Note: the PDK is modified. The flow below ran on IHP SG13G2 with a modified .lib file, in which the cells' delays, pin capacitances and power were randomly rescaled. The results are therefore not those of the original IHP SG13G2. The other PDK files (.lef, .gds, wire RC) are unchanged.

## src/rtl/interval_tick_8b.sv

```systemverilog
// interval_tick_8b
//
// Programmable interval timer that consumes the count of an upstream
// free-running 8-bit counter. A period is loaded through a valid/ready
// handshake. While running, the block emits a one-cycle registered tick each
// time the modular distance (count - base) reaches the period. It then re-arms
// from the current count. It also keeps a wrapping tally of ticks issued.
//
// Ports:
//   clk         in   sole clock, rising edge
//   rst         in   synchronous active-high reset
//   count [7:0] in   upstream free-running count (+1 per cycle, wraps)
//   cfg_val     in   configuration request valid
//   cfg_period  in   requested period 1..255 (0 is accepted and discarded)
//   cfg_rdy     out  block can accept configuration (IDLE)
//   stop        in   return to idle (RUN only)
//   busy        out  timer running (RUN)
//   tick        out  one-cycle pulse per elapsed period (registered)
//   ticks [7:0] out  ticks since reset or last configuration, wraps
//
// Build option:
//   INTERVAL_TICK_ONESHOT_EN  when defined, the block returns to IDLE on the
//                             edge that raises the first tick.
//
// state | meaning
// IDLE  | waiting for configuration, cfg_rdy=1
// RUN   | measuring elapsed count against period, busy=1

module interval_tick_8b (
  input  logic       clk,
  input  logic       rst,
  input  logic [7:0] count,
  input  logic       cfg_val,
  input  logic [7:0] cfg_period,
  output logic       cfg_rdy,
  input  logic       stop,
  output logic       busy,
  output logic       tick,
  output logic [7:0] ticks
);

  typedef enum logic {
    S_IDLE = 1'b0,
    S_RUN  = 1'b1
  } state_e;

  state_e     state_q, state_d;
  logic [7:0] base_q, base_d;
  logic [7:0] period_q, period_d;
  logic [7:0] ticks_q, ticks_d;
  logic       tick_q, tick_d;

  logic [7:0] elapsed;
  logic       match;

  // Modular subtract: the borrow is dropped, so a count wrap needs no special case.
  assign elapsed = count - base_q;
  assign match   = (elapsed == period_q);

  always_comb begin
    state_d  = state_q;
    base_d   = base_q;
    period_d = period_q;
    ticks_d  = ticks_q;
    tick_d   = 1'b0;
    case (state_q)
      S_IDLE: begin
        // A zero period completes the handshake but changes nothing.
        if (cfg_val && (cfg_period != 8'd0)) begin
          state_d  = S_RUN;
          period_d = cfg_period;
          base_d   = count;
          ticks_d  = 8'd0;
        end
      end
      S_RUN: begin
        // stop wins over a coincident match: no tick and no tally update.
        if (stop) begin
          state_d = S_IDLE;
        end else if (match) begin
          tick_d  = 1'b1;
          ticks_d = ticks_q + 8'd1;
          base_d  = count;
`ifdef INTERVAL_TICK_ONESHOT_EN
          state_d = S_IDLE;
`endif
        end
      end
      default: state_d = S_IDLE;
    endcase
  end

  always_ff @(posedge clk) begin
    if (rst) begin
      state_q  <= S_IDLE;
      base_q   <= 8'd0;
      period_q <= 8'd0;
      ticks_q  <= 8'd0;
      tick_q   <= 1'b0;
    end else begin
      state_q  <= state_d;
      base_q   <= base_d;
      period_q <= period_d;
      ticks_q  <= ticks_d;
      tick_q   <= tick_d;
    end
  end

  // Pure state decodes; no input reaches these combinationally.
  assign cfg_rdy = (state_q == S_IDLE);
  assign busy    = (state_q == S_RUN);
  assign tick    = tick_q;
  assign ticks   = ticks_q;

endmodule

```

## config.mk

```make
export PLATFORM = ihp-sg13g2
export DESIGN_NAME = interval_tick_8b
export DESIGN_NICKNAME = d
export VERILOG_FILES = /design/src/rtl/interval_tick_8b.sv
export SDC_FILE = /design/constraint.sdc
export NUM_CORES = 1
export LEC_CHECK = 0
export BUFFER_PORTS_ARGS = -buffer_cell sg13g2_buf_2
export CAP_MARGIN = 20
export CORE_ASPECT_RATIO = 0.75
export CORE_MARGIN = 20
export CORE_UTILIZATION = 53
export CTS_BUF_LIST = sg13g2_buf_4
export DETAILED_ROUTE_END_ITERATION = 8
export LIB_FILES = /design/modified/sg13g2_stdcell_typ_1p20V_25C.lib
export PLACE_DENSITY = 0.79
export SLEW_MARGIN = 20
export SYNTH_ARGS = -nofsm -noshare
export SYNTH_HDL_FRONTEND = slang
export SYNTH_SLANG_ARGS = --single-unit
```

## constraint.sdc

```tcl
create_clock -name clk -period 2.53 [get_ports clk]
set_clock_uncertainty 0.05 [all_clocks]
set_input_delay 0.759 -clock clk [delete_from_list [all_inputs] [get_ports clk]]
set_output_delay 0.759 -clock clk [all_outputs]
set_load 0.005 [all_outputs]
```

## ihp-sg13g2_excerpts/config.mk

```make
# From ihp-sg13g2/config.mk (excerpt)
# The design's config.mk overrides what is set with ?=.
export DONT_USE_CELLS += \
sg13g2_lgcp_1 \
sg13g2_sighold \
sg13g2_slgcp_1 \
sg13g2_dfrbp_2
export IO_PLACER_V ?= Metal2
export IO_PLACER_H ?= Metal3
export MIN_ROUTING_LAYER    ?= Metal2
export MAX_ROUTING_LAYER    ?= Metal5
```

## ihp-sg13g2_excerpts/tech.lef

```lef
# From ihp-sg13g2/lef/sg13g2_tech.lef (excerpt)
LAYER Metal2
  TYPE ROUTING ;
  DIRECTION VERTICAL ;
  PITCH 0.48 ;
  WIDTH 0.20 ;
END Metal2
LAYER Metal3
  TYPE ROUTING ;
  DIRECTION HORIZONTAL ;
  PITCH 0.42 ;
  WIDTH 0.20 ;
END Metal3
LAYER Metal4
  TYPE ROUTING ;
  DIRECTION VERTICAL ;
  PITCH 0.48 ;
  WIDTH 0.20 ;
END Metal4
LAYER Metal5
  TYPE ROUTING ;
  DIRECTION HORIZONTAL ;
  PITCH 0.42 ;
  WIDTH 0.20 ;
END Metal5
# From ihp-sg13g2/lef/sg13g2_stdcell.lef (excerpt)
SITE CoreSite
  CLASS CORE ;
  SIZE 0.48 BY 3.78 ;
END CoreSite
```

## ihp-sg13g2_excerpts/setRC.tcl

```tcl
# From ihp-sg13g2/setRC.tcl (excerpt)
# Resistance in kohm and capacitance in pF, per um of wire. Final timing uses extracted values instead.
set_layer_rc -layer Metal2 -resistance 2.53519E-03 -capacitance 1.69121E-04
set_layer_rc -layer Metal3 -resistance 1.54329E-03 -capacitance 1.82832E-04
set_layer_rc -layer Metal4 -resistance 6.31424E-04 -capacitance 1.66454E-04
set_layer_rc -layer Metal5 -resistance 6.84051E-04 -capacitance 8.57431E-05
set_wire_rc -signal -resistance 2.07259E-03 -capacitance 1.73072E-04
set_wire_rc -clock -resistance 2.48603E-03 -capacitance 1.44812E-04
```

## ihp-sg13g2_excerpts/modified/cells.lib

```liberty
/* Modified .lib (not the original IHP SG13G2 values) */
/* Excerpt of the modified library that the flow read. Cells: for some kinds of gate, the type with
   the most instances after synthesis (run 1). It also covers part of the worst setup path after
   synthesis (run 1). Some of that path's arcs have their delay table, with only the index points
   near the path's slews and loads. Of an arc's conditions, only those that set its delay on the
   path are kept. The other tables are samples, cut to their first index points. Other cells,
   attributes and tables are omitted. */
/* /design/modified/sg13g2_stdcell_typ_1p20V_25C.lib (modified) */
library (sg13g2_stdcell_typ_1p20V_25C) {
  delay_model : table_lookup;
  capacitive_load_unit (1,pf);
  leakage_power_unit : "1pW";
  time_unit : "1ns";
  voltage_unit : "1V";
  nom_voltage : 1.2;
  power_lut_template (POWER_7x7ds1) {
    variable_1 : input_transition_time;
    variable_2 : total_output_net_capacitance;
  }
  lu_table_template (TIMING_DELAY_7x7ds1) {
    variable_1 : input_net_transition;
    variable_2 : total_output_net_capacitance;
  }
  power_lut_template (passive_POWER_7x1ds1) {
    variable_1 : input_transition_time;
  }
  cell (sg13g2_a21oi_1) {
    area : 9.072;
    cell_leakage_power : 72.1205;
    pin (Y) {
      direction : "output";
      function : "!((A1*A2)+B1)";
    }
    pin (A1) {
      direction : "input";
      capacitance : 0.00265225;
    }
    pin (A2) {
      direction : "input";
      capacitance : 0.00268355;
    }
    pin (B1) {
      direction : "input";
      capacitance : 0.0025329;
    }
  }
  cell (sg13g2_a221oi_1) {
    area : 14.5152;
    pin (Y) {
      direction : "output";
      function : "!((A1*A2)+(B1*B2)+C1)";
      timing () {
        related_pin : "B1";
        timing_sense : negative_unate;
        timing_type : combinational;
        when : "(A1 * !A2 * B2 * !C1)";
        cell_rise (TIMING_DELAY_7x7ds1) {
          index_1 ("0.0186, 0.0966, 0.174");
          index_2 ("0.001, 0.0234, 0.039");
          values ( \
            "0.124066, 0.385102, 0.563923", \
            "0.158737, 0.423735, 0.603333", \
            "0.184062, 0.457492, 0.637541" \
          );
        }
      }
    }
    pin (A1) {
      direction : "input";
      capacitance : 0.00261056;
    }
    pin (A2) {
      direction : "input";
      capacitance : 0.00264217;
    }
    pin (B1) {
      direction : "input";
      capacitance : 0.00257359;
    }
    pin (B2) {
      direction : "input";
      capacitance : 0.00265812;
    }
    pin (C1) {
      direction : "input";
      capacitance : 0.00251319;
    }
  }
  cell (sg13g2_and2_1) {
    area : 9.072;
    cell_leakage_power : 90.8226;
    pin (X) {
      direction : "output";
      function : "(A*B)";
    }
    pin (A) {
      direction : "input";
      capacitance : 0.00177979;
    }
    pin (B) {
      direction : "input";
      capacitance : 0.00177528;
    }
  }
  cell (sg13g2_and3_2) {
    area : 12.7008;
    pin (X) {
      direction : "output";
      function : "(A*B*C)";
      timing () {
        related_pin : "C";
        timing_sense : positive_unate;
        timing_type : combinational;
        cell_rise (TIMING_DELAY_7x7ds1) {
          index_1 ("0.174, 0.3294");
          index_2 ("0.001, 0.0468");
          values ( \
            "0.163683, 0.246878", \
            "0.196916, 0.283244" \
          );
        }
      }
    }
    pin (A) {
      direction : "input";
      capacitance : 0.00178812;
    }
    pin (B) {
      direction : "input";
      capacitance : 0.00176677;
    }
    pin (C) {
      direction : "input";
      capacitance : 0.00176949;
    }
  }
  cell (sg13g2_buf_1) {
    area : 7.2576;
    cell_leakage_power : 76.1187;
    pin (X) {
      direction : "output";
      function : "A";
    }
    pin (A) {
      direction : "input";
      capacitance : 0.00194652;
    }
  }
  cell (sg13g2_buf_8) {
    area : 23.5872;
    pin (X) {
      direction : "output";
      function : "A";
      timing () {
        related_pin : "A";
        timing_sense : positive_unate;
        timing_type : combinational;
        cell_fall (TIMING_DELAY_7x7ds1) {
          index_1 ("0.0186, 0.0966");
          index_2 ("0.001, 0.1872");
          values ( \
            "0.0895179, 0.182589", \
            "0.142281, 0.23707" \
          );
        }
      }
    }
    pin (A) {
      direction : "input";
      capacitance : 0.00736657;
    }
  }
  cell (sg13g2_dfrbpq_1) {
    area : 48.9888;
    cell_leakage_power : 530.937;
    pin (Q) {
      direction : "output";
      function : "IQ";
      timing () {
        related_pin : "CLK";
        timing_sense : non_unate;
        timing_type : rising_edge;
        cell_rise (TIMING_DELAY_7x7ds1) {
          index_1 ("0.0186, 0.0966, 0.174");
          index_2 ("0.001, 0.0234, 0.039");
          values ( \
            "0.257915, 0.365567, 0.437039", \
            "0.319907, 0.428508, 0.500171", \
            "0.362261, 0.470662, 0.542307" \
          );
        }
      }
    }
    pin (CLK) {
      direction : "input";
      capacitance : 0.00218805;
      internal_power () {
        rise_power (passive_POWER_7x1ds1) {
          index_1 ("0.0186, 0.0966");
          values ( \
            "0.0102735, 0.00991427" \
          );
        }
      }
    }
    pin (D) {
      direction : "input";
      capacitance : 0.0011215;
    }
    pin (RESET_B) {
      direction : "input";
      capacitance : 0.00401846;
    }
    ff (IQ,IQN) {
      clear : "RESET_B'";
      clocked_on : "CLK";
      next_state : "D";
    }
  }
  cell (sg13g2_inv_1) {
    area : 5.4432;
    cell_leakage_power : 65.5233;
    pin (Y) {
      direction : "output";
      function : "!(A)";
      timing () {
        related_pin : "A";
        timing_sense : negative_unate;
        timing_type : combinational;
        cell_rise (TIMING_DELAY_7x7ds1) {
          index_1 ("0.0186, 0.0966");
          index_2 ("0.001, 0.0234, 0.039");
          values ( \
            "0.031464, 0.129892, 0.19605", \
            "0.0609451, 0.19489, 0.263683" \
          );
        }
      }
    }
    pin (A) {
      direction : "input";
      capacitance : 0.00263805;
    }
  }
  cell (sg13g2_mux2_1) {
    area : 18.144;
    cell_leakage_power : 288.217;
    pin (X) {
      direction : "output";
      function : "(!S*A0)+(S*A1)";
      timing () {
        related_pin : "S";
        timing_sense : negative_unate;
        timing_type : combinational;
        when : "(A0 * !A1)";
        cell_rise (TIMING_DELAY_7x7ds1) {
          index_1 ("0.0186, 0.0966, 0.174");
          index_2 ("0.001, 0.0234");
          values ( \
            "0.159476, 0.25503", \
            "0.205431, 0.301128", \
            "0.234011, 0.329672" \
          );
        }
      }
    }
    pin (A0) {
      direction : "input";
      capacitance : 0.00297519;
    }
    pin (A1) {
      direction : "input";
      capacitance : 0.00308653;
    }
    pin (S) {
      direction : "input";
      capacitance : 0.00540383;
    }
  }
  cell (sg13g2_nand2_1) {
    area : 7.2576;
    cell_leakage_power : 102.369;
    pin (Y) {
      direction : "output";
      function : "!(A*B)";
      internal_power () {
        related_pin : "B";
        rise_power (POWER_7x7ds1) {
          index_1 ("0.0186, 0.0966");
          index_2 ("0.001, 0.0234");
          values ( \
            "0.00132352, 0.00142363", \
            "0.00122002, 0.00133127" \
          );
        }
      }
    }
    pin (A) {
      direction : "input";
      capacitance : 0.00277049;
    }
    pin (B) {
      direction : "input";
      capacitance : 0.002859;
    }
  }
  cell (sg13g2_nand2b_1) {
    area : 9.072;
    pin (Y) {
      direction : "output";
      function : "!(!A_N*B)";
      timing () {
        related_pin : "A_N";
        timing_sense : positive_unate;
        timing_type : combinational;
        cell_fall (TIMING_DELAY_7x7ds1) {
          index_1 ("0.0186, 0.0966");
          index_2 ("0.001, 0.0234");
          values ( \
            "0.0664093, 0.168207", \
            "0.10055, 0.202976" \
          );
        }
      }
    }
    pin (A_N) {
      direction : "input";
      capacitance : 0.00215249;
    }
    pin (B) {
      direction : "input";
      capacitance : 0.00290436;
    }
  }
  cell (sg13g2_nor2_1) {
    area : 7.2576;
    cell_leakage_power : 88.7281;
    pin (Y) {
      direction : "output";
      function : "!(A+B)";
      timing () {
        related_pin : "B";
        timing_sense : negative_unate;
        timing_type : combinational;
        cell_fall (TIMING_DELAY_7x7ds1) {
          index_1 ("0.174, 0.3294, 0.6408");
          index_2 ("0.001, 0.0234");
          values ( \
            "0.0621797, 0.175739", \
            "0.0785109, 0.234337", \
            "0.099549, 0.320095" \
          );
        }
      }
    }
    pin (A) {
      direction : "input";
      capacitance : 0.00310149;
    }
    pin (B) {
      direction : "input";
      capacitance : 0.00297744;
    }
  }
  cell (sg13g2_o21ai_1) {
    area : 9.072;
    cell_leakage_power : 131.706;
    pin (Y) {
      direction : "output";
      function : "!((A1+A2)*B1)";
      timing () {
        related_pin : "A1";
        timing_sense : negative_unate;
        timing_type : combinational;
        cell_rise (TIMING_DELAY_7x7ds1) {
          index_1 ("0.0186, 0.0966");
          index_2 ("0.001, 0.0234");
          values ( \
            "0.0741941, 0.248226", \
            "0.105837, 0.284196" \
          );
        }
      }
    }
    pin (A1) {
      direction : "input";
      capacitance : 0.00293325;
    }
    pin (A2) {
      direction : "input";
      capacitance : 0.00290632;
    }
    pin (B1) {
      direction : "input";
      capacitance : 0.00279238;
    }
  }
  cell (sg13g2_or3_1) {
    area : 12.7008;
    cell_leakage_power : 82.9076;
    pin (X) {
      direction : "output";
      function : "(A+B+C)";
      timing () {
        related_pin : "A";
        timing_sense : positive_unate;
        timing_type : combinational;
        cell_rise (TIMING_DELAY_7x7ds1) {
          index_1 ("0.0186, 0.0966, 0.174");
          index_2 ("0.001, 0.0234");
          values ( \
            "0.0968346, 0.198296", \
            "0.158163, 0.260215", \
            "0.199858, 0.303549" \
          );
        }
      }
    }
    pin (A) {
      direction : "input";
      capacitance : 0.00267206;
    }
    pin (B) {
      direction : "input";
      capacitance : 0.00260346;
    }
    pin (C) {
      direction : "input";
      capacitance : 0.00247517;
    }
  }
  cell (sg13g2_tiehi) {
    area : 7.2576;
    cell_leakage_power : 65.6147;
    pin (L_HI) {
      direction : "output";
      function : "1";
    }
  }
  cell (sg13g2_xnor2_1) {
    area : 14.5152;
    cell_leakage_power : 120.756;
    pin (Y) {
      direction : "output";
      function : "!(A^B)";
      timing () {
        related_pin : "A";
        timing_sense : non_unate;
        timing_type : combinational;
        cell_rise (TIMING_DELAY_7x7ds1) {
          index_1 ("0.174, 0.3294");
          index_2 ("0.001, 0.0234");
          values ( \
            "0.140647, 0.349841", \
            "0.17307, 0.419627" \
          );
        }
      }
      internal_power () {
        related_pin : "B";
        rise_power (POWER_7x7ds1) {
          index_1 ("0.0186, 0.0966, 0.174");
          index_2 ("0.001, 0.0234");
          values ( \
            "0.0046137, 0.00459453", \
            "0.00441813, 0.00450957", \
            "0.00442137, 0.00451765" \
          );
        }
      }
    }
    pin (A) {
      direction : "input";
      capacitance : 0.00410391;
    }
    pin (B) {
      direction : "input";
      capacitance : 0.00371447;
    }
  }
}
```

# results with the modified .lib
## After elaboration in Yosys (flattened, before gate mapping)

Cells that the tools add are included.

- Bits in registers: 26
- Input port bits: 20
- Logic and storage cells: 29

- Add/sub/neg operators: 2
- Eq/ne operators: 4
- Muxes and demuxes: 12
- Bitwise operators: 1
- Reductions and logical operators: 5

Operators by type and width:

| kind | count |
|---|---|
| two-way mux 8 bit | 6 |
| one-hot mux 8 bit (2 select lines) | 2 |
| adder 8 x 1 -> 8 bit (second input constant) | 1 |
| == test 8 bit | 1 |
| nonzero test 8 bit | 1 |
| subtractor 8 bit | 1 |
| inequality test 2 x 1 -> 1 bit (second input constant) | 2 |
| two-way mux 1 bit | 3 |
| AND reduction 3 bit | 1 |
| OR reduction 3 bit | 1 |
| inequality test 2 bit (second input constant) | 1 |
| one-hot mux 1 bit (2 select lines) | 1 |
| AND reduction 2 bit | 1 |
| logical AND 1 bit | 1 |
| NOT 1 bit | 1 |

## Depth between registers and ports, before layout

Gate-level depths: netlist (run 1).

- Depth in word-level cells: 5
- Depth in mapped cells: 10
- Mapped depth without buffers: 8

## Least setup slack after synthesis (run 1)

Ideal clock, no wire load.

- Path type: input -> register
- Start point: in count[0]
- End point: reg base_q[1]
- Arrival: 2.314 ns
- Required time: 2.280 ns
- Setup slack: -0.034 ns
- Cell stages on the path: 9
- Buffers on the path: 1
- Path through: nand2b_1 -> a221oi_1 -> nor2_1 -> a221oi_1 -> xnor2_1 -> and3_2 -> a21oi_2 -> buf_8 -> mux2_1

- Longest elaborated chain between the ends: 4

Ends and longest elaborated chain:

| what | line | text |
|---|---|---|
| start, declared | 32 | `input logic [7:0] count,` |
| subtractor 8 bit | 57 | `assign elapsed = count - base_q;` |
| == test 8 bit | 58 | `assign match = (elapsed == period_q);` |
| inequality test 2 x 1 -> 1 bit (no source line) | -- |  |
| AND reduction 3 bit (no source line) | -- |  |
| end signal, assigned | 102 | `base_q <= base_d;` |
| end, declared | 48 | `logic [7:0] base_q, base_d;` |

Every way passes these cells.
A chain may end at the register's enable or synchronous reset.

## Worst setup path after layout (run 1)

- Start point: in count[0]
- End point: reg ticks_q[1], in the netlist ticks[1]

- Longest elaborated chain between the ends: 4

Ends and longest elaborated chain:

| what | line | text |
|---|---|---|
| subtractor 8 bit | 57 |  |
| == test 8 bit | 58 |  |
| inequality test 2 x 1 -> 1 bit (no source line) | -- |  |
| AND reduction 3 bit (no source line) | -- |  |
| end signal, assigned | 104 | `ticks_q <= ticks_d;` |
| end, declared | 50 | `logic [7:0] ticks_q, ticks_d;` |

Every way passes these cells.

## Use of the excerpt's cells after synthesis (run 1)

Cells by type:

| library cell | count | area (µm²) |
|---|---|---|
| nand2_1 | 32 | 232.2 |
| dfrbpq_1 | 26 | 1,273.7 |
| nor2_1 | 25 | 181.4 |
| a21oi_1 | 17 | 154.2 |
| xnor2_1 | 15 | 217.7 |
| mux2_1 | 12 | 217.7 |
| inv_1 | 12 | 65.3 |
| a221oi_1 | 7 | 101.6 |
| o21ai_1 | 7 | 63.5 |
| and2_1 | 6 | 54.4 |
| buf_1 | 6 | 43.5 |
| nand2b_1 | 4 | 36.3 |
| buf_8 | 1 | 23.6 |
| and3_2 | 1 | 12.7 |
| or3_1 | 1 | 12.7 |
| tiehi | 1 | 7.3 |
| other types (15) | 58 | 624.1 |
| all cells | 231 | 3,322.1 |

## Cell delays on the worst setup path before layout (run 1)

Ideal clock, no wire load.

- Path type: input -> register
- Input arrival: 0.7590 ns

Arc by arc:

| library cell | pins | edges | slew at the input (ns) | load capacitance (pF) | cell delay (ns) | output arrival (ns) |
|---|---|---|---|---|---|---|
| nand2b_1 | A_N -> Y | fall -> fall | 0.0000 | 0.0063 | 0.0822 | 0.8412 |
| a221oi_1 | B1 -> Y | fall -> rise | 0.0614 | 0.0087 | 0.2339 | 1.0752 |
| nor2_1 | B -> Y | rise -> fall | 0.2297 | 0.0052 | 0.0922 | 1.1673 |
| a221oi_1 | B2 -> Y | fall -> rise | 0.0678 | 0.0069 | 0.2323 | 1.3996 |
| xnor2_1 | A -> Y | rise -> rise | 0.2037 | 0.0169 | 0.3000 | 1.6996 |
| and3_2 | C -> X | rise -> rise | 0.2563 | 0.0077 | 0.1937 | 1.8933 |
| a21oi_2 | A2 -> Y | rise -> fall | 0.0451 | 0.0072 | 0.0831 | 1.9764 |
| buf_8 | A -> X | fall -> fall | 0.0855 | 0.0482 | 0.1587 | 2.1352 |
| mux2_1 | S -> X | fall -> rise | 0.0502 | 0.0011 | 0.1786 | 2.3138 |

- Arrival: 2.3138 ns
- Required time: 2.2797 ns
- Setup slack: -0.0341 ns

# results with the modified .lib
==> summary.json, run 1 <==
{
  "grt_residual_overflow": 0,
  "simple_gate_portion_of_the_synthesized_area_pct": 30.31,
  "seq_total_area_yosys_pct": 38.34,
  "route.final.wire_length_mm": 6.875,
  "cellPowerDensity_mw_per_mm2": 204.7,
  "die_width_um": 131.4,
  "setup_viol": 17,
  "dominant_combinational_cell_family_by_area_after_synthesis": "simple AND/OR/NAND/NOR gates",
  "clock_tree.root_cell": "sg13g2_buf_4",
  "synth_area_per_cell_um2": 14.38,
  "report.final.hold_viol_count": 0,
  "fp.dieArea_mm2": 0.01427,
  "synth-main-ff-cell": "sg13g2_dfrbpq_1",
  "setup.worst_path.class": "in -> reg",
  "cts.htree.levels": 2,
  "min_delay_worst_endpoint": "period_q[2]",
  "critical_path.startpoint_type": "primary input",
  "r2r_setup_slack_ns": 0.05,
  "grt_max_degree": 9,
  "start_util_pct": 56.69,
  "rsz0062_at_grt": "yes",
  "worst_slew_margin_rel_pct": 87.01,
  "layout.core_utilization_pct": 71.55,
  "postSynthRegisterBits": 26,
  "totalNegativeSetupSlack_ns": -1.240,
  "count_of_tritonroute_iterations_in_the_first_routing_pass": 4,
  "wl_per_cell_um": 21.09,
  "ctsLongestPathBuffers": 2,
  "gr-usage-metal3_pct": 10.55,
  "placeableCoreArea_mm2": 0.005861,
  "worstHoldPathCells": 2,
  "use_metal4_pct": 0,
  "area_growth_syn_to_layout_pct": 26.22,
  "grt_antenna_before_repair": 0,
  "yosysWarnings": 1,
  "dpl.hpwl_mm": 5.505,
  "synth.area.mux_share_pct": 6.554,
  "achievable-frequency_mhz": 378.0,
  "timing.reg2reg.worst_path_depth": 10,
  "worst_setup_hold_path_clk_slew_ns": 0.07,
  "grt_pass1_wl_mm": 10.91,
  "min_from": "period_q[2]",
  "yosysTopAreaCell": "sg13g2_dfrbpq_1",
  "startpoint_of_the_lowest_slack_register_to_register_path": "base_q[0]",
  "drt_iter0_markers": 94,
  "vdd.ir_drop.worst_v": 0.001309,
  "routed_via_density": 5.518,
  "multi_input_area_mm2": 0.001887,
  "final-seq-area_mm2": 0.001274,
  "ios": 31,
  "crit_fanout": 4,
  "cts_made_buffers": 5,
  "synth_compound_area_share_pct": 11.47,
  "yosysTopAreaCellShare_pct": 38.34,
  "clkLatencyLatePin_ns": 0.29,
  "fanout_violations": 0,
  "pin_slew_with_the_least_headroom_to_its_limit_ns": 0.3256,
  "n_antenna_cell": 0,
  "taps": 0,
  "grtUsageTotal_pct": 6.617,
  "worst_path_arrival_ns": 2.69,
  "clkSinkCount": 26,
  "synth.area.top_cells": "sg13g2_dfrbpq_1 38%, sg13g2_nand2_1 7.0%, sg13g2_xnor2_1 6.6%",
  "post_synth_inst_count": 231,
  "drive_gt1_share_pct": 15.03,
  "routed-via-count": 1799,
  "detail_route.drc_violations": 0,
  "wl_metal2_mm": 3.642,
  "cell_variety_after_synth": 31,
  "postPlaceCellArea_mm2": 0.003950,
  "power_leakage_nw": 127.7,
  "dr_wl_metal3_mm": 3.024,
  "postLayoutCellArea_mm2": 0.004193,
  "globalRoute.busiestLayer": "Metal2",
  "finalCritPeriodShare_pct": 104.6,
  "violations": "negative setup slack",
  "crit_required_ns": 2.57,
  "fp-row-count": 17,
  "synthXorXnorAreaFrac_pct": 8.302,
  "hp-class": "reg -> reg",
  "grt.metal2_usage_pct": 16.67,
  "timing.final.max_slew_violations": 0,
  "critPathCaptureType": "flop",
  "die_h_um": 108.6,
  "cts_tree": "built",
  "cap_viol_max_count": 0,
  "reg2reg_capture_point": "ticks[1]",
  "place.gp.congestion": 0.4976,
  "post_cts_hold_fix_bufs": 0,
  "worst_slack_ns": -0.1158,
  "synthesis.area_mm2": 0.003322,
  "drtAntennaViolNets": 0,
  "n_fill_cell": 296,
  "min_period_ns": 2.646,
  "metal4WireLength_um": 209,
  "outcome": "complete, but fails checks",
  "io_buffer_count": 30,
  "via_count_of_the_first_global_routing_pass": 1869,
  "layout.nets": 346
}
-- through the flow --
stage	std cells	hold slack (ns)	worst slack [ns]	power, W
after detailed placement	312	0.4152	-0.4126	0.0006846
after global routing	326	0.4662	-0.2020	0.0008943
after CTS	322	0.4431	-0.02167	0.0008509
after global placement	312	0.4058	-0.3542	0.0006802
final	326	0.4423	-0.1158	0.0008582
after floorplan	256	0.3855	-0.03262	0.0006317
-- layer usage --
layer   part of all wire [%]  vias to the layer above
Metal1                     -                      977
Metal2                    53                      785
Metal3                    44                       37
Metal4                   3.0                        0
Metal5                     0                        -
-- worst max path at each step --
stage	start	slack (ns)	endpoint	depth (start not counted)
after floorplan	count[0]	-0.03	base_q[1]	9
after global placement	count[0]	-0.35	ticks[1]	11
after detailed placement	count[0]	-0.41	ticks[1]	11
after CTS	count[0]	-0.02	ticks[1]	11
after global routing	count[0]	-0.20	ticks[1]	11
final	count[0]	-0.12	ticks[1]	11
-- placed cells by master (no fill, tap or decap), types with 12 or more instances in the layout --
cell             synthesis  layout
sg13g2_inv_1            12      14
sg13g2_a21oi_1          17      16
sg13g2_tiehi             1      26
sg13g2_xnor2_1          15      15
sg13g2_buf_1             6      34
sg13g2_dfrbpq_1         26      26
sg13g2_mux2_1           12      12
sg13g2_nor2_1           25      25
sg13g2_nand2_1          32      32
sg13g2_buf_2             3      34
-- state kept, by name (all words and copies together), names as in the netlist --
signal    flops
ticks         8
base_q        8
period_q      8
busy          1
tick          1
-- layout make-up --
cell class | instances | share of cell area, %
multi-input cells | 182 | 45.00
flip-flops and latches | 26 | 30.38
repair buffers | 73 | 16.57
tie cells | 26 | 4.500
clock buffers | 5 | 1.731
inverters | 12 | 1.558
clock inverters | 2 | 0.2596
-- cell families after synthesis --
kind of cell	after synthesis
xor+xnor	19
simple gates	115
buf+inv	22
mux	12
other cells	1
flops	26
compound gates	36
-- report_power, final --
part / internal [W] / switching, W
Sequential: 0.000532 / 0.00000767
Combinational: 0.0000726 / 0.0000868
Clock: 0.0000747 / 0.0000844
Total: 0.000679 / 0.000179
-- what timing repair did --
item                       in CTS  in global routing
pin swaps                       5                  6
setup buffers                   3                  4
setup endpoints to repair      16                 17
resized for setup               8                  5
-- cell usage after synthesis (2+ instances only) --
cell type         n
sg13g2_and3_1     3
sg13g2_a21o_1     2
sg13g2_nor2_1    25
sg13g2_mux2_1    12
sg13g2_nand3_1   11
sg13g2_a221oi_1   7
sg13g2_nand2_1   32
sg13g2_nand2b_1   4
sg13g2_nor3_1     5
sg13g2_a22oi_1    2
sg13g2_inv_1     12
sg13g2_nand4_1    8
sg13g2_dfrbpq_1  26
sg13g2_xor2_1     4
sg13g2_nand3b_1   4
sg13g2_nor2b_1   10
sg13g2_xnor2_1   15
sg13g2_buf_2      3
sg13g2_and2_1     6
sg13g2_o21ai_1    7
sg13g2_nor4_1     2
sg13g2_buf_1      6
sg13g2_a21oi_1   17
-- worst max-delay path: stages --
cell             delay (ns)
sg13g2_buf_16          0.08
sg13g2_nand2b_1        0.10
sg13g2_a221oi_1        0.34
sg13g2_or3_1           0.29
sg13g2_a21o_1          0.16
sg13g2_a22oi_1         0.11
sg13g2_xor2_1          0.20
sg13g2_buf_2           0.21
sg13g2_buf_8           0.13
sg13g2_a221oi_1        0.18
sg13g2_nand3b_1        0.12
Note: power is estimated with default switching activity, not from simulation.
==> run 2, diff against run 1 <==
--- a/config.mk
+++ b/config.mk
@@ -5,15 +5,17 @@
 export SDC_FILE = /design/constraint.sdc
 export NUM_CORES = 1
 export LEC_CHECK = 0
+export ABC_AREA = 1
+export ABC_CLOCK_PERIOD_IN_PS = 2500
 export BUFFER_PORTS_ARGS = -buffer_cell sg13g2_buf_2
 export CAP_MARGIN = 20
 export CORE_ASPECT_RATIO = 0.75
 export CORE_MARGIN = 20
-export CORE_UTILIZATION = 53
+export CORE_UTILIZATION = 59
 export CTS_BUF_LIST = sg13g2_buf_4
 export DETAILED_ROUTE_END_ITERATION = 8
 export LIB_FILES = /design/modified/sg13g2_stdcell_typ_1p20V_25C.lib
-export PLACE_DENSITY = 0.79
+export PLACE_DENSITY = 0.83
 export SLEW_MARGIN = 20
 export SYNTH_ARGS = -nofsm -noshare
 export SYNTH_HDL_FRONTEND = slang
==> constraint.sdc (replaced) <==
create_clock -name clk -period 2.5 [get_ports clk]
set_clock_uncertainty 0.05 [all_clocks]
set_input_delay 0.75 -clock clk [delete_from_list [all_inputs] [get_ports clk]]
set_output_delay 0.75 -clock clk [all_outputs]
set_load 0.005 [all_outputs]
# results with the modified .lib
==> summary.json, run 2 <==
{
  "outcome": "finished, final reports clean",
  "drtAntennaViolNets": {"value": 0, "change": "unchanged"},
  "start_util": {"value": 63.06, "unit": "%", "change": "+6.4 points"},
  "yosysTopAreaCell": "sg13g2_dfrbpq_1",
  "layout.cells.most_common_list": "56 x sg13g2_nand2_1, 41 x sg13g2_inv_1, 34 x sg13g2_nand3_1, 30 x sg13g2_buf_2",
  "number_of_cells_in_the_design_after_placement": {"value": 331, "change": "+6.1%"},
  "routed_via_density": {"value": 4.982, "change": "-9.7%"},
  "timing.final.max_slew_violations": {"value": 0, "change": "unchanged"},
  "count_of_tritonroute_iterations_in_the_first_routing_pass": {"value": 4, "change": "unchanged"},
  "worst_path_arrival": {"value": 2.55, "unit": "ns", "change": "-0.14 ns"},
  "whs": {"value": 0.4465, "unit": "ns", "change": "+0.004177 ns"},
  "most_common_cell_in_the_synthesized_netlist": "sg13g2_nand2_1",
  "cts.htree.levels": {"value": 2, "change": "unchanged"},
  "cellPowerDensity": {"value": 220.6, "unit": "mW/mm²", "change": "+7.8%"},
  "setup.worst_path.class": "in -> reg",
  "synth.area.top_cells": "sg13g2_dfrbpq_1 39%, sg13g2_nand2_1 15%, sg13g2_nand3_1 9.5%",
  "n_fill_cell": {"value": 247, "change": "-17%"},
  "grt_pass1_wl": {"value": 9.950, "unit": "mm", "change": "-8.8%"},
  "worst_slack": {"value": 0.005767, "unit": "ns", "change": "+0.1216 ns"},
  "comb_power_share": {"value": 18.2, "unit": "%", "change": "-0.4 points"},
  "timing.critical_path.mode_cell": "sg13g2_nand3_1",
  "pin_slew_with_the_least_headroom_to_its_limit": {"value": 0.2806, "unit": "ns", "change": "-0.04497 ns"},
  "ctsLongestPathBuffers": {"value": 2, "change": "unchanged"},
  "crit_required": {"value": 2.56, "unit": "ns", "change": "about the same"},
  "dpl.hpwl": {"value": 4.801, "unit": "mm", "change": "-13%"},
  "ios": {"value": 31, "change": "unchanged"},
  "power_report.internal_total": {"value": 0.0006922, "unit": "W", "change": "+1.9%"},
  "route.final.wire_length": {"value": 5.955, "unit": "mm", "change": "-13%"},
  "grt_max_degree": {"value": 9, "change": "unchanged"},
  "worst_setup_hold_path_clk_slew": {"value": 0.06, "unit": "ns", "change": "about the same"},
  "switching_share": {"value": 21.51, "unit": "%", "change": "+0.67 points"},
  "cap_viol_max_count": {"value": 0, "change": "unchanged"},
  "grt_residual_overflow": {"value": 0, "change": "unchanged"},
  "yosysWarnings": {"value": 1, "change": "unchanged"},
  "via_count_of_the_first_global_routing_pass": {"value": 1748, "change": "-6.5%"},
  "drive_gt1_share": {"value": 22.49, "unit": "%", "change": "+7.5 points"},
  "worst_slew_margin_rel": {"value": 88.81, "unit": "%", "change": "+1.8 points"},
  "final-seq-area": {"value": 0.001274, "unit": "mm²", "change": "unchanged"},
  "critPathCaptureType": "flop",
  "layout.core_utilization": {"value": 77.82, "unit": "%", "change": "+6.3 points"},
  "grt_antenna_before_repair": {"value": 0, "change": "unchanged"},
  "critPathTopFamily": "simple AND/OR/NAND/NOR gates",
  "dpl_worst_slack": {"value": -0.2663, "unit": "ns", "change": "+0.1463 ns"},
  "clkLatencyLatePin": {"value": 0.28, "unit": "ns", "change": "about the same"},
  "critPathMaxStageDelay": {"value": 0.23, "unit": "ns", "change": "-0.11 ns"},
  "fanout_violations": {"value": 0, "change": "unchanged"},
  "vdd.ir_drop.worst": {"value": 0.001935, "unit": "V", "change": "+48%"},
  "placeableCoreArea": {"value": 0.005138, "unit": "mm²", "change": "-12%"},
  "finalCritPeriodShare_pct": 99.77,
  "fp-row-count": {"value": 16, "change": "-1"},
  "share_clk_of_total_power": {"value": 18.1, "unit": "%", "change": "-0.4 points"},
  "rsz0062_at_grt": "yes",
  "crit_path_cell_trace": "buf_16 -> xnor2_1 -> xnor2_1 -> nor2_2 -> nand3_1 -> nand2b_1 -> nor2_2 -> nor2b_2 -> nand3_1 -> nor2_1 -> nand3_1 -> nand2_2 -> buf_8 -> nand2_2 -> nor2b_2",
  "taps": {"value": 0, "change": "unchanged"},
  "worst-path-buf-inv": {"value": 2, "change": "-1"},
  "report.final.hold_viol_count": {"value": 0, "change": "unchanged"},
  "io_buffer_count": {"value": 30, "change": "unchanged"},
  "post_cts_hold_fix_bufs": {"value": 0, "change": "unchanged"},
  "place.gp.congestion": {"value": 0.4984, "change": "+0.16%"},
  "cpMaxStageDelayCell": "sg13g2_nand3_1",
  "mostFrequentLayoutCell": "sg13g2_nand2_1",
  "achievable-frequency_mhz": 400.9,
  "multi_input_area": {"value": 0.001673, "unit": "mm²", "change": "-11%"},
  "cell_variety_after_synth": {"value": 23, "change": "-26%"},
  "cts_made_buffers": {"value": 5, "change": "unchanged"},
  "drt_iter0_markers": {"value": 82, "change": "-13%"},
  "synth_area_per_cell": {"value": 12.32, "unit": "µm²", "change": "-14%"},
  "die_h": {"value": 104.2, "unit": "µm", "change": "-4.0%"},
  "die_width": {"value": 125.6, "unit": "µm", "change": "-4.4%"},
  "hp-class": "reg -> reg",
  "synth-main-ff-cell": "sg13g2_dfrbpq_1",
  "seq_total_area_yosys": {"value": 39.31, "unit": "%", "change": "+0.97 points"},
  "n_antenna_cell": {"value": 0, "change": "unchanged"},
  "min_period_ns": 2.494,
  "cts_tree": "built",
  "yosysTopAreaCellShare": {"value": 39.31, "unit": "%", "change": "+0.97 points"},
  "instances_no_fill": {"value": 338, "change": "+3.7%"},
  "power_leakage": {"value": 98.27, "unit": "nW", "change": "-23%"},
  "detail_route.drc_violations": {"value": 0, "change": "unchanged"},
  "postSynthRegisterBits": {"value": 26, "change": "unchanged"},
  "wl_per_cell": {"value": 17.62, "unit": "µm", "change": "-16%"},
  "crit_fanout": {"value": 5, "change": "+1"},
  "post_synth_inst_count": {"value": 263, "change": "+14%"},
  "routed-via-count": {"value": 1684, "change": "-6.4%"},
  "fp.dieArea": {"value": 0.01308, "unit": "mm²", "change": "-8.3%"},
  "power.sequential.fraction": {"value": 63.7, "unit": "%", "change": "+0.8 points"},
  "synthesis.area": {"value": 0.003241, "unit": "mm²", "change": "-2.5%"},
  "layout.nets": {"value": 358, "change": "+3.5%"},
  "area_growth_syn_to_layout_pct": 23.40,
  "clkSinkCount": {"value": 26, "change": "unchanged"},
  "clock_tree.root_cell": "sg13g2_buf_4",
  "grtUsageTotal": {"value": 6.613, "unit": "%", "change": "about the same"},
  "yosys-top-cells-count": "67 x sg13g2_nand2_1, 39 x sg13g2_inv_1, 34 x sg13g2_nand3_1, 26 x sg13g2_dfrbpq_1, 17 x sg13g2_nor2b_1",
  "setup_viol": {"value": 0, "change": "-17"},
  "critical_path.startpoint_type": "primary input",
  "total_switching_power": {"value": 0.0001897, "unit": "W", "change": "+6.1%"}
}
run 2: changes by cell type after synthesis, sizes merged, moves of 4 or more:
cell,before,now
nand2,32,81
inv,12,41
nand3,11,34
mux2,12,0
a21oi,18,9
nor2,25,16
xnor2,15,6
a221oi,7,0
nand4,8,1
nor2b,11,17
nor3,5,0
and3,4,0
run 2: worst paths after layout:
kind / slack (ns) / to / cells past startpoint / start
worst max-delay path: 0.006 / base_q[4] / 15 / count[0]
worst min register to register: 0.45 / period_q[7] / 2 / period_q[7]
worst min-delay path: 0.45 / period_q[7] / 2 / period_q[7]
worst max register to register: 0.15 / base_q[4] / 14 / base_q[0]
run 2: worst register-to-register path: stages, from the launching register on:
cell             delay [ns]
sg13g2_dfrbpq_1        0.36
sg13g2_xnor2_1         0.19
sg13g2_xnor2_1         0.19
sg13g2_nor2_2          0.10
sg13g2_nand3_1         0.09
sg13g2_nand2b_1        0.12
sg13g2_nor2_2          0.08
sg13g2_nor2b_2         0.13
sg13g2_nand3_1         0.09
sg13g2_nor2_1          0.08
sg13g2_nand3_1         0.23
sg13g2_nand2_2         0.16
sg13g2_buf_8           0.18
sg13g2_nand2_2         0.05
sg13g2_nor2b_2         0.09
run 2: what timing repair did:
action,CTS,global route
pin swaps,0,6
setup buffers,0,1
endpoints found under the setup margin,1,17
gates resized for setup,2,29
run 2: area by class of cell:
cell class                 instances  share of cell area [%]
multi-input combinational        185                   41.83
timing repair buffer              53                   13.75
sequential                        26                   31.85
clock buffer                       5                   1.815
clock inverter                     2                  0.2722
tie                               26                   4.719
inverter                          41                   5.762
run 2: power by group through the flow:
stage               sequential [W]  clock, W  combinational (W)
finish                    0.000562  0.000159           0.000161
global placement          0.000571         0           0.000139
floorplan                 0.000569         0          0.0000980
detailed placement        0.000572         0           0.000144
CTS                       0.000562  0.000164           0.000145
global route              0.000564  0.000178           0.000184
run 2: layer usage:
metal	track usage [%]	up-vias	routed length, µm
Metal1	-	954	-
Metal2	17.03	691	3282
Metal3	10.30	39	2454
Metal4	0	0	218
Metal5	0	-	0
run 2: metrics by stage:
| stage | power (W) | area (µm²) | setup TNS, ns |
|---|---|---|---|
| 3_5_place_dp | 0.0007162 | 3745 | -4.151 |
| 4_1_cts | 0.0008715 | 3836 | -0.004727 |
| 2_1_floorplan | 0.0006673 | 3422 | 0 |
| 6_report | 0.0008821 | 3999 | 0 |
| 3_3_place_gp | 0.0007096 | 3745 | -2.447 |
| 5_1_grt | 0.0009251 | 3999 | -2.302 |
run 2: logic make-up after synthesis:
| family | after synthesis | share of synthesized area [%] |
|---|---|---|
| simple gates | 160 | 41.43 |
| buf+inv | 51 | 10.86 |
| flops | 26 | 39.31 |
| compound gates | 18 | 5.039 |
| xor+xnor | 7 | 3.135 |
| other cells | 1 | 0.2240 |
==> run 3, diff against run 2 <==
--- a/config.mk
+++ b/config.mk
@@ -9,11 +9,11 @@
 export ABC_CLOCK_PERIOD_IN_PS = 2500
 export BUFFER_PORTS_ARGS = -buffer_cell sg13g2_buf_2
 export CAP_MARGIN = 20
-export CORE_ASPECT_RATIO = 0.75
 export CORE_MARGIN = 20
 export CORE_UTILIZATION = 59
 export CTS_BUF_LIST = sg13g2_buf_4
 export DETAILED_ROUTE_END_ITERATION = 8
+export GPL_TIMING_DRIVEN = 0
 export LIB_FILES = /design/modified/sg13g2_stdcell_typ_1p20V_25C.lib
 export PLACE_DENSITY = 0.83
 export SLEW_MARGIN = 20
# results with the modified .lib
==> summary.json, run 3 (same netlist as run 2, synthesis figures left out) <==
{
  "outcome": "complete, but fails checks",
  "violations": "negative setup slack",
  "die_h": {"value": 114.1, "unit": "µm", "change": "+9.5%"},
  "use_metal4": {"value": 0, "unit": "%", "change": "unchanged"},
  "grt_pass1_wl": {"value": 10.15, "unit": "mm", "change": "+2.0%"},
  "achievable-frequency": {"value": 397.1, "unit": "MHz", "change": "-0.95%"},
  "wl_metal2": {"value": 3.699, "unit": "mm", "change": "+13%"},
  "hp-class": "reg -> reg",
  "drt_iter0_markers": {"value": 84, "change": "+2.4%"},
  "setup_viol": {"value": 3, "change": "+3"},
  "dpl.hpwl": {"value": 4.944, "unit": "mm", "change": "+3.0%"},
  "clock_tree.root_cell": "sg13g2_buf_4",
  "finalCritPeriodShare": {"value": 100.7, "unit": "%", "change": "+0.95 points"},
  "route.final.wire_length": {"value": 6.528, "unit": "mm", "change": "+9.6%"},
  "placeableCoreArea": {"value": 0.005030, "unit": "mm²", "change": "-2.1%"},
  "layout.nets": {"value": 362, "change": "+1.1%"},
  "mostFrequentLayoutCell": "sg13g2_nand2_1",
  "report.final.hold_viol_count": {"value": 0, "change": "unchanged"},
  "fanout_violations": {"value": 0, "change": "unchanged"},
  "clkSinkCount": {"value": 26, "change": "unchanged"},
  "n_antenna_cell": {"value": 0, "change": "unchanged"},
  "start_util": {"value": 64.43, "unit": "%", "change": "+1.4 points"},
  "vdd.ir_drop.worst": {"value": 0.001951, "unit": "V", "change": "+0.81%"},
  "cts_tree": "built",
  "totalNegativeSetupSlack": {"value": -0.02449, "unit": "ns", "change": "-0.02449 ns"},
  "grt_residual_overflow": {"value": 0, "change": "unchanged"},
  "grt_max_degree": {"value": 9, "change": "unchanged"},
  "setup.worst_path.class": "in -> reg",
  "fp.dieArea": {"value": 0.01302, "unit": "mm²", "change": "-0.47%"},
  "critPathCaptureType": "flop",
  "crit_required": {"value": 2.56, "unit": "ns", "change": "about the same"},
  "cts.htree.levels": {"value": 2, "change": "unchanged"},
  "multi_input_area": {"value": 0.001633, "unit": "mm²", "change": "-2.4%"},
  "worst_slew_margin_rel": {"value": 89.82, "unit": "%", "change": "+1.0 points"},
  "power_leakage": {"value": 85.53, "unit": "nW", "change": "-13%"},
  "rsz0062_at_grt": "yes",
  "layout.cells.most_common_list": "64 x sg13g2_nand2_1, 40 x sg13g2_inv_1, 34 x sg13g2_nand3_1, 31 x sg13g2_buf_2",
  "clkLatencyLatePin": {"value": 0.28, "unit": "ns", "change": "about the same"},
  "routed-via-count": {"value": 1724, "change": "+2.4%"},
  "ctsLongestPathBuffers": {"value": 2, "change": "unchanged"},
  "min_period": {"value": 2.518, "unit": "ns", "change": "+0.02384 ns"},
  "count_of_tritonroute_iterations_in_the_first_routing_pass": {"value": 4, "change": "unchanged"},
  "crit_fanout": {"value": 8, "change": "+3"},
  "area_growth_syn_to_layout_pct": 27.21,
  "worst_slack": {"value": -0.01808, "unit": "ns", "change": "-0.02384 ns"},
  "wl_per_cell": {"value": 19.09, "unit": "µm", "change": "+8.3%"},
  "globalRoute.busiestLayer": "Metal2",
  "worst_path_arrival": {"value": 2.57, "unit": "ns", "change": "+0.02 ns"},
  "routed_via_density": {"value": 5.041, "change": "+1.2%"},
  "gr-usage-metal3": {"value": 10.56, "unit": "%", "change": "+0.26 points"},
  "io_buffer_count": {"value": 30, "change": "unchanged"},
  "drive_gt1_share": {"value": 20.76, "unit": "%", "change": "-1.7 points"},
  "postPlaceCellArea": {"value": 0.003759, "unit": "mm²", "change": "+0.39%"},
  "grt_antenna_before_repair": {"value": 0, "change": "unchanged"},
  "n_fill_cell": {"value": 230, "change": "-6.9%"},
  "cap_viol_max_count": {"value": 0, "change": "unchanged"},
  "ios": {"value": 31, "change": "unchanged"},
  "metal4WireLength": {"value": 291, "unit": "µm", "change": "+33%"},
  "grtUsageTotal": {"value": 7.200, "unit": "%", "change": "+0.59 points"},
  "critical_path.startpoint_type": "primary input",
  "postLayoutCellArea": {"value": 0.004122, "unit": "mm²", "change": "+3.1%"},
  "place.gp.congestion": {"value": 0.4864, "change": "-2.4%"},
  "die_width": {"value": 114.1, "unit": "µm", "change": "-9.1%"},
  "grt.metal2_usage": {"value": 19.34, "unit": "%", "change": "+2.3 points"},
  "cellPowerDensity": {"value": 215.3, "unit": "mW/mm²", "change": "-2.4%"},
  "taps": {"value": 0, "change": "unchanged"},
  "cts_made_buffers": {"value": 5, "change": "unchanged"},
  "final-seq-area": {"value": 0.001274, "unit": "mm²", "change": "unchanged"},
  "worst_setup_hold_path_clk_slew": {"value": 0.07, "unit": "ns", "change": "about the same"},
  "via_count_of_the_first_global_routing_pass": {"value": 1704, "change": "-2.5%"},
  "detail_route.drc_violations": {"value": 0, "change": "unchanged"},
  "timing.final.max_slew_violations": {"value": 0, "change": "unchanged"},
  "pin_slew_with_the_least_headroom_to_its_limit": {"value": 0.2554, "unit": "ns", "change": "-0.02525 ns"},
  "drtAntennaViolNets": {"value": 0, "change": "unchanged"},
  "fp-row-count": {"value": 18, "change": "+2"},
  "dr_wl_metal3": {"value": 2.537, "unit": "mm", "change": "+3.4%"},
  "layout.core_utilization": {"value": 81.96, "unit": "%", "change": "+4.1 points"}
}
run 3: changes by cell type in the layout (fill, tap and decap cells not counted):
cell,delta
sg13g2_buf_2,+1
sg13g2_inv_2,+1
sg13g2_buf_1,-1
sg13g2_buf_16,+3
sg13g2_nor2b_1,+4
sg13g2_buf_8,+1
sg13g2_nor2b_2,-4
sg13g2_nand2_1,+8
sg13g2_inv_1,-1
sg13g2_nor2_1,-1
sg13g2_nand2_2,-8
sg13g2_nor2_2,+1
run 3: where the power goes:
part	switching, W	internal, W
Combinational	0.0000976	0.0000695
Sequential	0.00000965	0.000552
Clock	0.0000830	0.0000755
run 3: timing repair:
item | in CTS | in global routing
pin swaps | 5 | 14
setup buffers | 6 | 3
gates resized for setup | 18 | 13
hold buffers | 0 | 0
setup endpoints to repair | 17 | 17
run 3: critical path, stage by stage:
cell and delay, ns:
sg13g2_buf_16 0.08, sg13g2_nor2_2 0.07, sg13g2_buf_1 0.14, sg13g2_xnor2_1 0.12
sg13g2_nand2_1 0.06, sg13g2_nand3_1 0.09, sg13g2_nand2b_1 0.12, sg13g2_nor2_2 0.08
sg13g2_nor2b_1 0.12, sg13g2_nand3_1 0.11, sg13g2_nor2_2 0.08, sg13g2_nand3_1 0.13
sg13g2_buf_8 0.17, sg13g2_nand2_2 0.07, sg13g2_buf_8 0.13, sg13g2_buf_16 0.11
sg13g2_nand2_2 0.05, sg13g2_nor2b_2 0.10
run 3: metal layers:
metal,vias to the layer above,share of wire [%]
Metal1,956,-
Metal2,714,57
Metal3,54,39
Metal4,0,4.5
Metal5,-,0
run 3: stage by stage:
stage               instances  total power (W)  hold WS (ns)  worst slack (ns)
CTS                       339        0.0008772        0.4598         -0.002150
global placement          318        0.0007072        0.4092           -0.2692
global route              342        0.0009307        0.5102           -0.1797
finish                    342        0.0008875        0.4790          -0.01808
floorplan                 288        0.0006673        0.3906            0.1214
detailed placement        327        0.0007172        0.4292           -0.9179
run 3: area by class of cell:
type | count | area share, %
Buffer | 9 | 3.125
Tie cell | 26 | 4.577
Sequential cell | 26 | 30.90
Clock inverter | 2 | 0.2641
Clock buffer | 5 | 1.761
Inverter | 41 | 5.634
Timing Repair Buffer | 48 | 14.13
Multi-Input combinational cell | 185 | 39.61
run 3: worst paths after layout:
kind | start | end | slack (ns) | depth (start not counted)
setup reg to reg | busy | ticks[2] | 0.07 | 17
setup / recovery | count[0] | ticks[2] | -0.02 | 18
hold reg to reg | period_q[6] | period_q[6] | 0.48 | 2
hold / removal | period_q[6] | period_q[6] | 0.48 | 2
